===== config.mk =====
export PLATFORM = ihp-sg13g2
export DESIGN_NAME = exc_irq_ctrl_flat
export DESIGN_NICKNAME = d
export VERILOG_FILES = /design/src/rtl/exc_irq_ctrl_pkg.sv /design/src/rtl/exc_irq_ctrl_if.sv /design/src/rtl/irq_pending.sv /design/src/rtl/exc_irq_ctrl.sv /design/src/flat_wrapper.sv
export SDC_FILE = /design/constraint.sdc
export NUM_CORES = 1
export LEC_CHECK = 0
export ABC_AREA = 1
export BUFFER_PORTS_ARGS = -buffer_cell sg13g2_buf_2
export CAP_MARGIN = 20
export CELL_PAD_IN_SITES_DETAIL_PLACEMENT = 0
export CELL_PAD_IN_SITES_GLOBAL_PLACEMENT = 1
export CORE_ASPECT_RATIO = 1.1
export CORE_MARGIN = 24
export CORE_UTILIZATION = 30
export CTS_CLUSTER_DIAMETER = 40
export DETAILED_ROUTE_END_ITERATION = 12
export GPL_ROUTABILITY_DRIVEN = 0
export PLACE_DENSITY = 0.68
export SETUP_SLACK_MARGIN = 0.1
export SLEW_MARGIN = 20
export SYNTH_ARGS = -nofsm -noshare
export SYNTH_HDL_FRONTEND = slang
export SYNTH_SLANG_ARGS = --single-unit

===== constraint.sdc =====
create_clock -name clk -period 1.9 [get_ports clk]
set_clock_uncertainty 0.05 [all_clocks]
set_input_delay 0.19 -clock clk [delete_from_list [all_inputs] [get_ports clk]]
set_output_delay 0.19 -clock clk [all_outputs]
set_load 0.05 [all_outputs]

===== src/rtl/exc_irq_ctrl_pkg.sv =====
// Shared types and cause codes for the LEGv8 exception/interrupt controller.
package exc_pkg;

  typedef enum logic [1:0] {
    IDLE    = 2'd0,
    REQ     = 2'd1,
    HANDLER = 2'd2
  } state_e;

  localparam logic [3:0] ES_NONE     = 4'b0000;
  localparam logic [3:0] ES_INVALID  = 4'b0010;
  localparam logic [3:0] ES_DBLFAULT = 4'b0011;
  localparam logic [3:0] ES_IRQ_BASE = 4'b1000;

  // Channel index is at most 3 bits because N_IRQ never exceeds 8.
  function automatic logic [3:0] irq_code(input logic [2:0] idx);
    return ES_IRQ_BASE | {1'b0, idx};
  endfunction

endpackage


===== src/rtl/exc_irq_ctrl_if.sv =====
// Signal bundle between the datapath/decoder side and the exception controller.
interface exc_irq_ctrl_if
  import exc_pkg::*;
#(
  parameter int N_IRQ     = 4,
  parameter int ESTATUS_W = 4
) ();

  // Handshake: Exc is a held request; the datapath accepts it by raising
  // ExcAck while Exc=1 (ExcAck with Exc=0 is ignored). Exc drops the cycle
  // after acceptance, and ERet ends the handler that the acceptance opened.
  logic [N_IRQ-1:0]     ExtIRQ;
  logic [N_IRQ-1:0]     IrqMask;
  logic                 NotAnInstr;
  logic                 ERet;
  logic                 ExcAck;
  logic                 Exc;
  logic [ESTATUS_W-1:0] EStatus;
  logic [N_IRQ-1:0]     ExtIAck;
  logic                 InHandler;
  logic [N_IRQ-1:0]     Pending;
  state_e               state_dbg;

  modport master (
    output ExtIRQ, IrqMask, NotAnInstr, ERet, ExcAck,
    input  Exc, EStatus, ExtIAck, InHandler, Pending, state_dbg
  );

  modport slave (
    input  ExtIRQ, IrqMask, NotAnInstr, ERet, ExcAck,
    output Exc, EStatus, ExtIAck, InHandler, Pending, state_dbg
  );

endinterface


===== src/rtl/irq_pending.sv =====
// Per-channel rising-edge detector with sticky pending bits.
module irq_pending #(
  parameter int N_IRQ = 4
) (
  input  logic             clk,
  input  logic             reset,
  input  logic [N_IRQ-1:0] ext_irq,
  input  logic [N_IRQ-1:0] clr,
  output logic [N_IRQ-1:0] pending
);

  logic [N_IRQ-1:0] irq_prev_q, irq_prev_d;
  logic [N_IRQ-1:0] pending_q, pending_d;
  logic [N_IRQ-1:0] rise;

  // A fresh edge in the clearing cycle wins so that request is not lost.
  always_comb begin
    rise       = ext_irq & ~irq_prev_q;
    irq_prev_d = ext_irq;
    pending_d  = (pending_q & ~clr) | rise;
  end

  always_ff @(posedge clk) begin
    if (reset) begin
      irq_prev_q <= '0;
      pending_q  <= '0;
    end else begin
      irq_prev_q <= irq_prev_d;
      pending_q  <= pending_d;
    end
  end

  assign pending = pending_q;

endmodule


===== src/rtl/exc_irq_ctrl.sv =====
// Exception/interrupt controller: prioritises invalid-opcode and masked IRQs,
// runs the Exc/ExcAck/ERet handshake and holds EStatus for the handler.
module exc_irq_ctrl
  import exc_pkg::*;
#(
  parameter int N_IRQ     = 4,
  parameter int ESTATUS_W = 4
) (
  input  logic           clk,
  input  logic           reset,
  exc_irq_ctrl_if.slave  bus
);

  state_e           state_q, state_d;
  logic             exc_q, exc_d;
  logic [3:0]       es_q, es_d;
  logic [2:0]       sel_q, sel_d;
  logic             sel_irq_q, sel_irq_d;
  logic             in_h_q, in_h_d;
  logic [N_IRQ-1:0] iack_q, iack_d;

  logic [N_IRQ-1:0] pending;
  logic [N_IRQ-1:0] clr;
  logic [N_IRQ-1:0] elig;
  logic             req_any;
  logic [2:0]       pick;
  logic [3:0]       new_code;

  irq_pending #(.N_IRQ(N_IRQ)) u_pending (
    .clk     (clk),
    .reset   (reset),
    .ext_irq (bus.ExtIRQ),
    .clr     (clr),
    .pending (pending)
  );

  always_comb begin
    elig    = pending & bus.IrqMask;
    req_any = bus.NotAnInstr | (|elig);
    // Scan downward so the lowest eligible index is the one left in pick.
    pick    = 3'd0;
    for (int i = N_IRQ - 1; i >= 0; i--) begin
      if (elig[i]) pick = i[2:0];
    end
    new_code = bus.NotAnInstr ? ES_INVALID : irq_code(pick);

    state_d   = state_q;
    exc_d     = exc_q;
    es_d      = es_q;
    sel_d     = sel_q;
    sel_irq_d = sel_irq_q;
    in_h_d    = in_h_q;
    iack_d    = '0;
    clr       = '0;

    case (state_q)
      IDLE: begin
        if (req_any) begin
          state_d   = REQ;
          exc_d     = 1'b1;
          es_d      = new_code;
          sel_d     = pick;
          sel_irq_d = ~bus.NotAnInstr;
        end
      end
      REQ: begin
        if (bus.ExcAck) begin
          state_d = HANDLER;
          exc_d   = 1'b0;
          in_h_d  = 1'b1;
          if (sel_irq_q) iack_d = N_IRQ'(1) << sel_q;
          clr = iack_d;
        end
      end
      HANDLER: begin
        // A fault inside the handler escalates ahead of any return.
        if (bus.NotAnInstr) begin
          state_d   = REQ;
          exc_d     = 1'b1;
          in_h_d    = 1'b0;
          es_d      = ES_DBLFAULT;
          sel_irq_d = 1'b0;
        end else if (bus.ERet) begin
          state_d = IDLE;
          in_h_d  = 1'b0;
        end
      end
      default: begin
        state_d = IDLE;
        exc_d   = 1'b0;
        in_h_d  = 1'b0;
      end
    endcase
  end

  always_ff @(posedge clk) begin
    if (reset) begin
      state_q   <= IDLE;
      exc_q     <= 1'b0;
      es_q      <= ES_NONE;
      sel_q     <= 3'd0;
      sel_irq_q <= 1'b0;
      in_h_q    <= 1'b0;
      iack_q    <= '0;
    end else begin
      state_q   <= state_d;
      exc_q     <= exc_d;
      es_q      <= es_d;
      sel_q     <= sel_d;
      sel_irq_q <= sel_irq_d;
      in_h_q    <= in_h_d;
      iack_q    <= iack_d;
    end
  end

  assign bus.Exc       = exc_q;
  assign bus.EStatus   = ESTATUS_W'(es_q);
  assign bus.ExtIAck   = iack_q;
  assign bus.InHandler = in_h_q;
  assign bus.Pending   = pending;
  assign bus.state_dbg = state_q;

endmodule

===== src/flat_wrapper.sv =====
// flat-port wrapper written by rule: the top's interface ports become plain ports
module exc_irq_ctrl_flat import exc_pkg::*;
#(
  parameter int N_IRQ     = 4,
  parameter int ESTATUS_W = 4
)
  (clk, reset, bus_ExtIRQ, bus_IrqMask, bus_NotAnInstr, bus_ERet, bus_ExcAck, bus_Exc, bus_EStatus, bus_ExtIAck, bus_InHandler, bus_Pending, bus_state_dbg);
  exc_irq_ctrl_if #(.N_IRQ(N_IRQ), .ESTATUS_W(ESTATUS_W)) bus_i ();
  input  logic clk;
  input  logic reset;
  input wire logic [$bits(bus_i.ExtIRQ)-1:0] bus_ExtIRQ;
  input wire logic [$bits(bus_i.IrqMask)-1:0] bus_IrqMask;
  input wire logic [$bits(bus_i.NotAnInstr)-1:0] bus_NotAnInstr;
  input wire logic [$bits(bus_i.ERet)-1:0] bus_ERet;
  input wire logic [$bits(bus_i.ExcAck)-1:0] bus_ExcAck;
  output wire logic [$bits(bus_i.Exc)-1:0] bus_Exc;
  output wire logic [$bits(bus_i.EStatus)-1:0] bus_EStatus;
  output wire logic [$bits(bus_i.ExtIAck)-1:0] bus_ExtIAck;
  output wire logic [$bits(bus_i.InHandler)-1:0] bus_InHandler;
  output wire logic [$bits(bus_i.Pending)-1:0] bus_Pending;
  output wire logic [$bits(bus_i.state_dbg)-1:0] bus_state_dbg;
  assign bus_i.ExtIRQ = bus_ExtIRQ;
  assign bus_i.IrqMask = bus_IrqMask;
  assign bus_i.NotAnInstr = bus_NotAnInstr;
  assign bus_i.ERet = bus_ERet;
  assign bus_i.ExcAck = bus_ExcAck;
  assign bus_Exc = bus_i.Exc;
  assign bus_EStatus = bus_i.EStatus;
  assign bus_ExtIAck = bus_i.ExtIAck;
  assign bus_InHandler = bus_i.InHandler;
  assign bus_Pending = bus_i.Pending;
  assign bus_state_dbg = bus_i.state_dbg;
  exc_irq_ctrl #(.N_IRQ(N_IRQ), .ESTATUS_W(ESTATUS_W)) u_core (.clk(clk), .reset(reset), .bus(bus_i));
endmodule

# [After elaboration in Yosys (flattened, before gate mapping)]
# Index checks and enable logic that the tools add are counted.
[word_totals] reg_bits=24 rom_bits=0 ramBits=0 latch_bits=0 inputBits=13 output_inout_bits=16 mem_count=0
[op_classes] reduce_logical=8 mux=27 shifts=1 n_lt_le_gt_ge=0 div_mod_pow=0 eq_ne=6 n_bitwise=9 addsub=0 n_mul=0
[op_table] operator="4-bit 2-to-1 mux" count=6
[op_table] operator="4-bit bitwise AND" count=3
[op_table] operator="3-bit AND reduction" count=4
[op_table] operator="2-bit 2-to-1 mux" count=5
[op_table] operator="3-bit 2-to-1 mux" count=3
[op_table] operator="1-bit 2-to-1 mux" count=8
[op_table] operator="4-bit NOT" count=2
[op_table] operator="4-bit case mux with 2 select lines" count=1
[op_table] operator="1-bit case mux with 3 select lines" count=2
[op_table] operator="2-bit case mux with 3 select lines" count=1
[op_table] operator="2-bit inequality test, second input constant" count=2
[op_table] operator="4-bit OR" count=1
[op_table] operator="4-bit OR reduction" count=1
[op_table] operator="1-bit by 3-bit left shift with 4-bit output, first input constant" count=1
[op_table] operator="3-bit inequality test, second input constant" count=1
[op_table] operator="2-bit by 1-bit equality test with 1-bit output, second input constant" count=1
[op_table] operator="2-bit equality test, second input constant" count=1
[op_table] operator="2-bit logical NOT" count=1
[op_table] operator="2-bit by 1-bit inequality test with 1-bit output, second input constant" count=1
[op_table] operator="1-bit NOT" count=2
[op_table] operator="1-bit case mux with 2 select lines" count=1
[op_table] operator="2-bit AND reduction" count=1
[op_table] operator="2-bit nonzero test" count=1
[op_table] operator="1-bit OR" count=1

# [Depth between registers and ports, before layout]
# Gate-level depths: netlist (run 1).
[logic_depth] depth_word=8 depth_mapped=8 ltp_nobuf=8

# [Cells and area by module]
# Synthesis (run 1) repeated with hierarchy kept, for this count alone.
[unflattened] cells_unflattened=115 area_unflattened_um2=1839.8
[by_module_without_submodules] mod="exc_irq_ctrl" n_inst=1 area_per_inst_um2=1255.6 cells_each=85
[by_module_without_submodules] mod="irq_pending" n_inst=1 area_per_inst_um2=584.2 cells_each=30

# [Least setup slack after synthesis (run 1)]
# OpenSTA, ideal clock, no wires.
[synth_timing] path_kind="register -> register" from="register u_core.state_q[0], in the netlist u_core.bus.state_dbg[0]" to="register u_core.u_pending.pending_q[3], in the netlist u_core.u_pending.pending[3]" required_ps=1726 path_buffers=0 path_stages_with_launch=6 t_arrival_ps=817 slack_ps=909 cell_sequence="dfrbpq_1 -> inv_4 -> nor2_2 -> nand4_1 -> a22oi_1 -> nor2_1"
[synth_via] elab_chain_cells=5
[synth_lines] element="start, declared" line="exc_irq_ctrl.sv:14" text="state_e state_q, state_d;"
[synth_lines] element="start signal, assigned" line="exc_irq_ctrl.sv:106" text="state_q <= state_d;"
[synth_lines] element="2-bit by 1-bit equality test with 1-bit output" line="exc_irq_ctrl.sv:56" text="case (state_q)"
[synth_lines] element="4-bit 2-to-1 mux" line="exc_irq_ctrl.sv:56"
[synth_lines] element="4-bit NOT" line="irq_pending.sv:20" text="pending_d = (pending_q & ~clr) | rise;"
[synth_lines] element="4-bit bitwise AND" line="irq_pending.sv:20"
[synth_lines] element="4-bit OR" line="irq_pending.sv:20"
[synth_lines] element="end signal, assigned" line="irq_pending.sv:29" text="pending_q <= pending_d;"
[synth_lines] element="end, declared" line="irq_pending.sv:13" text="logic [N_IRQ-1:0] pending_q, pending_d;"
# No other way between the ends.
# A chain may end at the register's enable or synchronous reset.

# [Final worst setup path (run 1)]
[layout_timing] from="register u_core.state_q[0], in the netlist u_core.bus.state_dbg[0]" to="register u_core.u_pending.pending_q[1], in the netlist u_core.u_pending.pending[1]"
# The elaborated chain is that of the path after synthesis.

==> impl_results.md, run 1 <==
* Crit Reg-Reg Startpoint: u_core.bus.state_dbg[0]
* Diodes inserted at 0
* Tcrit/Tclk final at slightly above 50%
* 1st-iter DRT viols at 25
* Biggest area consumer among synthesized cells: dfrbpq_1
* Worst Hold End: u_core.u_pending.irq_prev_q[3]
* Endpoint type of the worst setup path: flip-flop
* Most frequent cells in the layout: buf_2, dfrbpq_1, tiehi, nor2_1, nand2_1
* Global-route wire length before repair at about 5.6 mm
* Largest net degree at the start of global routing at 9
* Internal at 0.780 mW
* Post-CTS repair timing setup buffer count at 0
* WHS Path Cells at 2
* Combinational share of power at approximately 14%
* Share of post-route cells with drive strength above 1 at between 20 and 30%
* Power density over cell area at between 400 and 500 nW/um2
* FF-to-FF End: u_core.u_pending.pending[1]
* Row count at 20
* Leak at 210 nW
* Most common cell after layout, fill and taps aside: buf_2
* Crit path buf inv count at 1
* CTS sink count at 21
* Clock share of power at 21.0%
* Die area at between 15000 and 20000 um2
* R2R Setup Slk at just over 900 ps
* Sequential share of power at between 60% and 70%
* Register area at roughly 1000 um2
* Hold Path Origin: reset
* Area of the multi-input gates at roughly 640 um2
* Synth Cell Area at ~1800 um2
* Drt wl/cell at 21.8 um
* Top Usage Layer GRT: Metal2
* Nets at ~180
* Via density at around 4.8
* Io pins at 29
* Die height at approximately 130 um
* Crit-path cells: inv_4 > nor2_2 > nand4_1 > a22oi_1 > nor2_1
* Resized Gates After CTS at 0
* Routed via count at approximately 800
* Seq/Total Area, Yosys at a little under three fifths
* Unrepaired setup endpoints after global routing: no
* DR DRC count at 0
* Critical path depth in cells at 5
* Hold slack at between 90 and 100 ps
* Cells after Synth at 114
* VDD IR max at 0.00298 V
* Switching part of the total at approximately 22%
* Seq cells post-synth at 21
* Clock Tree Buf Depth at 2
* Max Cap Viol at 0
* Fillers at 384
* Worst-Margin Slew at about 170 ps
* Synth unique cells at 22
* WS Path Type: flip-flop to flip-flop
* CP arrival at 1000 ps
* Crit path time final at 972 ps
* Metal4 usage at 0%
* HP Class: primary input to flip-flop
* Startpoint Class: flip-flop
* Initial antenna violation count at 0
* DP Wirelength at 3.04 mm
* Area Growth Syn to Fin at 25.7%
* Root buffer cell: buf_4
* CTS Buf Count at 5
* DIE WIDTH at 122 um
* Final ANT Viol Nets at 0
* Max-fanout violation count at 0
* Relative slew margins at 93.1%
* Sw power at 0.216 mW
* Wirelength, routed at about 3.6 mm
* CTS clk-pin slew, worst paths at approximately 50 ps
* Reg2reg path depth at 5
* Worst Slack Setup Final at between 900 and 1000 ps
* Initial cell density of the core at between 30% and 40%
* Yosys Warn Count at 1
* Gr usage total at 3.49%
* Worst-path maximum fanout at 7
* TNS Setup at 0 ps
* # Taps at 0
* Initial DRT Pass Iterations at 4
* Grt total ovfl at 0
* Port bufs at 27
* Slowest stage delay, CP at 270 ps
* Post-place setup slack at 922 ps
* Endpoints failing hold at 0
* Top-area cell type share of the netlist area at 57.0%
* FMAX at between 1000 and 1500 MHz
* Vias in the first global route at about 860
* Final setup fails at 0
* Metal2 Track Usage GR at under 10%
* Core area at 5590 um2
* Metal3 global-route usage at roughly 5.3%
* Required @ worst endpoint at around 1900 ps
* Crit path max-delay cell type: dfrbpq_1
* CTS H-Tree Depth at 2
* CTS tree: done
* Ranking of synthesized cells by area: dfrbpq_1, nand2_1, nor2_1, inv_1, a21oi_1
* CP top delay family: simple AND/OR/NAND/NOR gates
* Status: complete, no violations
* Mean Syn Cell Area at about 16 um2
* Hold_buf cts at 0
* Worst-Skew Late Latency at roughly 190 ps
* Final Max Slew Viols at 0
==> cell type report <==
class | count | share of cell area (%)
Tie cell | 22 | 7.05
Sequential cell | 21 | 45.4
Clock inverter | 3 | 0.721
Multi-Input combinational cell | 72 | 28.0
Clock buffer | 5 | 3.20
Timing Repair Buffer | 29 | 11.4
Inverter | 15 | 4.16
==> registers in the layout, summed over array words and instances (netlist names) <==
| name | cells |
|---|---|
| u_core.bus.EStatus | 3 |
| u_core.u_pending.pending | 4 |
| u_core.bus.state_dbg | 2 |
| u_core.bus.InHandler | 1 |
| u_core.u_pending.irq_prev_q | 4 |
| u_core.bus.Exc | 1 |
| u_core.sel_q | 2 |
| u_core.bus.ExtIAck | 4 |
==> through the flow <==
stage | cell area (um2) | total power [mW] | cells | utilization [%]
final | 2270 | 0.997 | 167 | 40.6
after global routing | 2270 | 1.04 | 167 | 40.6
after CTS | 2270 | 1.01 | 167 | 40.6
after detailed placement | 2180 | 0.798 | 159 | 39.0
after global placement | 2180 | 0.795 | 159 | 39.0
after floorplan | 1950 | 0.754 | 134 | -
==> how the worst max path moves through the flow <==
stage	startpoint	to
floorplan	u_core.bus.state_dbg[0]	u_core.u_pending.pending[3]
global placement	u_core.bus.state_dbg[0]	u_core.u_pending.pending[1]
detailed placement	u_core.bus.state_dbg[0]	u_core.u_pending.pending[1]
CTS	u_core.bus.state_dbg[0]	u_core.u_pending.pending[1]
global route	u_core.bus.state_dbg[0]	u_core.u_pending.pending[1]
finish	u_core.bus.state_dbg[0]	u_core.u_pending.pending[1]
==> synth_stat cells <==
master    count
tiehi         1
inv_4         2
o21ai_1       2
nand2_1      16
a22oi_1       5
nand2_2       5
a21oi_1       7
nand3b_1      1
nor2b_1       4
inv_2         1
nor2_2        4
inv_1        12
nand2b_1      1
dfrbpq_1     21
nand3_1       4
buf_2         1
nor3_1        2
nor2b_2       1
nand4_1       4
buf_1         3
nor2_1       16
tielo         1
==> cell families after synthesis <==
logic type	after synthesis	synth area share (%)
simple gates	58	27.7
flops	21	57.0
buf+inv	19	6.94
compound gates	14	7.54
other cells	2	0.805
==> per-layer routing <==
layer / share of wire [%] / vias to the layer above / wire (um)
Metal1: - / 460 / -
Metal2: 58 / 337 / 2100
Metal3: 42 / 2 / 1530
Metal4: 0.39 / 0 / 14
Metal5: 0 / - / 0
==> power by group through the flow <==
stage / Combinational (mW) / Sequential, mW / Clock (mW)
5_1_grt: 0.154 / 0.652 / 0.236
6_report: 0.139 / 0.649 / 0.209
3_3_place_gp: 0.139 / 0.656 / 0
3_5_place_dp: 0.140 / 0.657 / 0
4_1_cts: 0.141 / 0.650 / 0.217
2_1_floorplan: 0.0683 / 0.686 / 0
Power figures use the tool's default switching activity.
==> run 2: changes to the inputs <==
Clock period 1.9 ns to 0.9 ns, I/O delays scaled along.
==> run 2 against run 1 <==
Against the previous run:
- first-iteration DRC count up 8.0%
- worst setup slack got worse by 880 ps
- combinational power rose to 2.5 times the previous value
- cell area up 11%
- routed wire length increased by 1.9%
- critical path type unchanged
- critical endpoint is now u_core.bus.ExtIAck[2]
- highest routed layer is now Metal5
==> impl_results.md, run 2 (synthesized netlist as in run 1, its figures left out) <==
* Final setup fails at 0 (unchanged)
* 1st-iter DRT viols at 27 (was 25)
* Via density at 4.71 (was 4.78)
* Initial cell density of the core at 32.3% (unchanged)
* WS Path Type: flip-flop to flip-flop (unchanged)
* CP arrival at 870 ps (was 1000 ps)
* Grt total ovfl at 0 (unchanged)
* Die height at 129 um (unchanged)
* CTS sink count at 21 (unchanged)
* DR DRC count at 0 (unchanged)
* DP Wirelength at 2.97 mm (was 3.04 mm)
* Max-fanout violation count at 0 (unchanged)
* Die area at 15800 um2 (unchanged)
* Routed via count at 881 (was 799)
* Drt wl/cell at 19.8 um (was 21.8 um)
* Required @ worst endpoint at 920 ps (was 1930 ps)
* Unrepaired setup endpoints after global routing: yes (was no)
* Startpoint Class: flip-flop (unchanged)
* Placed Area at 2220 um2 (was 2180 um2)
* DIE WIDTH at 122 um (unchanged)
* Worst-Margin Slew at 148 ps (was 174 ps)
* Endpoint type of the worst setup path: flip-flop (unchanged)
* Most common cell after layout, fill and taps aside: buf_2 (unchanged)
* Final Max Slew Viols at 0 (unchanged)
* CTS tree: done (unchanged)
* Metal2 wire length at 2.13 mm (was 2.10 mm)
* Worst-Skew Late Latency at 190 ps (about the same)
* CTS Buf Count at 5 (unchanged)
* Row count at 20 (unchanged)
* Vias in the first global route at 864 (unchanged)
* Most frequent cells in the layout: buf_2, tiehi, buf_1, nor2_1, dfrbpq_1 (was buf_2, dfrbpq_1, tiehi, nor2_1, nand2_1)
* Endpoints failing hold at 0 (unchanged)
* Initial DRT Pass Iterations at 4 (unchanged)
* Power density over cell area at 859 nW/um2 (was 440 nW/um2)
* Gr usage total at 3.36% (was 3.49%)
* Crit path time final at 852 ps (was 972 ps)
* Share of post-route cells with drive strength above 1 at 33.2% (was 26.9%)
* Root buffer cell: buf_4 (unchanged)
* Wirelength, routed at 3.71 mm (was 3.64 mm)
* Leak at 203 nW (was 210 nW)
* VDD IR max at 0.00593 V (was 0.00298 V)
* Port bufs at 27 (unchanged)
* Status: complete, no violations (unchanged)
* Clock Tree Buf Depth at 2 (unchanged)
* Io pins at 29 (unchanged)
* Hold slack at 19.3 ps (was 93.7 ps)
* Pwr Total at 2.16 mW (was 0.997 mW)
* Final core utilization at 45.0% (was 40.6%)
* FMAX at 1170 MHz (was 1030 MHz)
* Tcrit/Tclk final at 94.7% (was 51.1%)
* Worst-path maximum fanout at 6 (was 7)
* Final ANT Viol Nets at 0 (unchanged)
* Metal3 Wirelength at 1.52 mm (was 1.53 mm)
* Diodes inserted at 0 (unchanged)
* Area Growth Syn to Fin at 39.3% (was 25.7%)
* Initial antenna violation count at 0 (unchanged)
* TNS Setup at 0 ps (unchanged)
* # Taps at 0 (unchanged)
* Max Cap Viol at 0 (unchanged)
* Fin area at 2510 um2 (was 2270 um2)
* Global-route wire length before repair at 5.51 mm (was 5.62 mm)
* Core area at 5590 um2 (unchanged)
* Relative slew margins at 94.1% (was 93.1%)
* WL Metal4 at 51 um (was 14 um)
* Largest net degree at the start of global routing at 9 (unchanged)
* HP Class: primary input to flip-flop (unchanged)
* CTS clk-pin slew, worst paths at 50 ps (about the same)
* CTS H-Tree Depth at 2 (unchanged)
* Nets at 199 (was 179)
## run 2: changes by cell type in the layout (fill, tap and decap cells not counted), sizes merged
cell         delta
dlygate4sd3     +3
buf            +17
## run 2: worst paths after layout
path                                 from                        endpoint  slack [ps]  depth (start not counted)
hold / removal              bus_ExtIRQ[3]  u_core.u_pending.irq_prev_q[3]          20                          2
setup / recovery  u_core.bus.state_dbg[0]           u_core.bus.ExtIAck[2]          50                          5
hold reg to reg            u_core.bus.Exc                  u_core.bus.Exc         240                          2
setup reg to reg  u_core.bus.state_dbg[0]           u_core.bus.ExtIAck[2]          50                          5
## run 2: layout make-up
cell class                      instances  area, um2
Clock buffer                            5       72.6
Tie cell                               22        160
Clock inverter                          3       16.3
Multi-Input combinational cell         72        664
Timing Repair Buffer                   49        464
Inverter                               15       96.2
Fill cell                             355       3080
Sequential cell                        21       1040
## run 2: critical path, stage by stage (launching register included)
cell      delay, ps
dfrbpq_2        220
inv_4            30
nor2_2          100
nand4_1         180
buf_1           110
nor2_1           50
## run 2: per-stage QoR
stage / std cells / setup slack, ps
global route: 187 / -35.1
global placement: 161 / 33.9
detailed placement: 161 / 21.2
floorplan: 134 / 46.5
finish: 187 / 47.8
CTS: 178 / 5.18
## run 2: metal layers
metal   track usage [%]  up-vias  part of all wire [%]
Metal1                -      506                     -
Metal2             8.87      360                    58
Metal3             5.02       13                    41
Metal4                0        2                   1.4
Metal5                0        -                  0.11
## run 2: what timing repair did
item / 4_1_cts / 5_1_grt
setup buffers: 8 / 7
endpoints found under the hold margin: 1 / 2
pin swaps: 8 / 8
hold buffers: 1 / 2
endpoints found under the setup margin: 11 / 18
gates resized for setup: 8 / 2
## run 2: where the power goes
group / total [mW] / internal, mW / switching [mW]
registers: 1.37 / 1.34 / 0.0298
logic: 0.351 / 0.134 / 0.217
clock network: 0.433 / 0.215 / 0.218
==> run 3: changes to the inputs <==
Settings changed: CELL_PAD_IN_SITES_DETAIL_PLACEMENT 0 to default, CELL_PAD_IN_SITES_GLOBAL_PLACEMENT 1 to default, PLACE_DENSITY 0.68 to 0.57, RECOVER_POWER from default to 25.
Clock period 0.9 ns to 0.8 ns, I/O delays scaled along.
==> run 3 against run 2 <==
Against the previous run:
- the run now ends with setup timing unresolved
- sequential power up 13%
- utilization up 6.9 points
- count of clock-buffer cells in the layout unchanged
- non-clock buffer count up 14
- cell count up 7.5%
- first-iteration DRC count up 41%
- power up 19%
- global-route usage up 0.25 points
- cell area up 15%
==> impl_results.md, run 3 (synthesized netlist as in run 1, its figures left out) <==
* Endpoint type of the worst setup path: flip-flop (unchanged)
* HP Class: primary input to flip-flop (unchanged)
* DP Wirelength at 3.03 mm (was 2.97 mm)
* Gr usage total at 3.60% (was 3.36%)
* CTS sink count at 21 (unchanged)
* Core area at 5590 um2 (unchanged)
* Max Cap Viol at 0 (unchanged)
* Nets at 213 (was 199)
* Post-place setup slack at -72.5 ps (was 21.2 ps)
* Wirelength, routed at 4.04 mm (was 3.71 mm)
* Final Max Slew Viols at 0 (unchanged)
* Initial antenna violation count at 0 (unchanged)
* Most frequent cells in the layout: buf_1, buf_2, tiehi, dfrbpq_1, nand2_2 (was buf_2, tiehi, buf_1, nor2_1, dfrbpq_1)
* Worst-path maximum fanout at 4 (was 6)
* Clock Tree Buf Depth at 2 (unchanged)
* Pwr Total at 2.57 mW (was 2.16 mW)
* CTS clk-pin slew, worst paths at 50 ps (about the same)
* Worst-Margin Slew at 172 ps (was 148 ps)
* Leak at 188 nW (was 203 nW)
* Diodes inserted at 0 (unchanged)
* Die height at 129 um (unchanged)
* Area Growth Syn to Fin at 60.8% (was 39.3%)
* FMAX at 1110 MHz (was 1170 MHz)
* DIE WIDTH at 122 um (unchanged)
* Io pins at 29 (unchanged)
* Required @ worst endpoint at 820 ps (was 920 ps)
* Share of post-route cells with drive strength above 1 at 39.3% (was 33.2%)
* Worst Slack Setup Final at -104 ps (was 47.8 ps)
* VDD IR max at 0.00362 V (was 0.00593 V)
* CTS tree: done (unchanged)
* Violated checks: setup timing
* CP arrival at 920 ps (was 870 ps)
* DR DRC count at 0 (unchanged)
* Relative slew margins at 93.1% (was 94.1%)
* Status: complete, but fails checks (was complete, no violations)
* CTS Buf Count at 5 (unchanged)
* Vias in the first global route at 947 (was 864)
* Most common cell after layout, fill and taps aside: buf_1 (was buf_2)
* Startpoint Class: flip-flop (unchanged)
* WS Path Type: flip-flop to flip-flop (unchanged)
* Power density over cell area at 886 nW/um2 (was 859 nW/um2)
* Global-route wire length before repair at 5.88 mm (was 5.51 mm)
* Die area at 15800 um2 (unchanged)
* Routed via count at 946 (was 881)
* Initial DRT Pass Iterations at 4 (unchanged)
* TNS Setup at -712 ps (was 0 ps)
* Worst-Skew Late Latency at 190 ps (about the same)
* CTS H-Tree Depth at 2 (unchanged)
* 1st-iter DRT viols at 38 (was 27)
* Initial cell density of the core at 32.3% (unchanged)
* Final core utilization at 51.9% (was 45.0%)
* Crit path time final at 904 ps (was 852 ps)
* Port bufs at 27 (unchanged)
* Final setup fails at 13 (was 0)
* Final ANT Viol Nets at 0 (unchanged)
* Grt total ovfl at 0 (unchanged)
* Tcrit/Tclk final at 113% (was 94.7%)
* Unrepaired setup endpoints after global routing: yes (unchanged)
* Drt wl/cell at 20.1 um (was 19.8 um)
* # Taps at 0 (unchanged)
* Endpoints failing hold at 0 (unchanged)
* Root buffer cell: buf_4 (unchanged)
* Largest net degree at the start of global routing at 9 (unchanged)
* Row count at 20 (unchanged)
* Via density at 4.71 (about the same)
* Max-fanout violation count at 0 (unchanged)
* Hold slack at 29.5 ps (was 19.3 ps)
## run 3: changes by cell type in the layout (fill, tap and decap cells not counted), moves of 2 or more
cell / previous run / this run
buf_1: 17 / 26
nand2_1: 9 / 7
buf_4: 5 / 7
a21oi_1: 7 / 4
nor2_1: 15 / 9
a21oi_2: 0 / 3
nor2_2: 5 / 11
buf_2: 27 / 21
nand2_2: 12 / 14
buf_16: 0 / 4
buf_8: 2 / 6
## run 3: worst paths after layout
path                            slack, ps  cells after the start               startpoint               endpoint
worst min register to register        240                      2     u_core.bus.InHandler   u_core.bus.InHandler
worst min-delay path                   30                      2                    reset  u_core.bus.EStatus[3]
worst max register to register       -100                      6  u_core.bus.state_dbg[0]  u_core.bus.ExtIAck[0]
worst max-delay path                 -100                      6  u_core.bus.state_dbg[0]  u_core.bus.ExtIAck[0]
## run 3: metal layers
layer	wire length [um]	vias up	track usage (%)
Metal5	0	-	0
Metal3	1340	21	4.32
Metal2	2610	392	10.9
Metal1	-	533	-
Metal4	91	0	0
## run 3: what timing repair did
action	4_1_cts	5_1_grt
hold buffers	4	0
setup buffers	7	6
endpoints found under the setup margin	24	25
gates resized for setup	22	25
endpoints found under the hold margin	4	0
pin swaps	10	15
## run 3: critical path, cell delays in order, from the launching register on
cell	delay [ps]
dfrbpq_2	210
inv_4	30
nor2_2	80
buf_1	90
nand4_1	160
buf_1	130
nor2_2	50
## run 3: report_power, final
part / switching [mW] / internal, mW
Clock: 0.239 / 0.241
Sequential: 0.0353 / 1.51
Combinational: 0.284 / 0.255
Total: 0.557 / 2.01
## run 3: through the flow
step,instance area (um2),std cells
after floorplan,1980,134
after global placement,2330,176
after detailed placement,2330,176
after CTS,2660,195
after global routing,2900,201
final,2900,201
## run 3: final cells by class
cell class                      count  area (um2)
Clock buffer                        5        72.6
Clock inverter                      3        16.3
Fill cell                         334        2690
Inverter                           15        98.0
Multi-Input combinational cell     72         717
Sequential cell                    21        1040
Tie cell                           22         160
Timing Repair Buffer               63         797
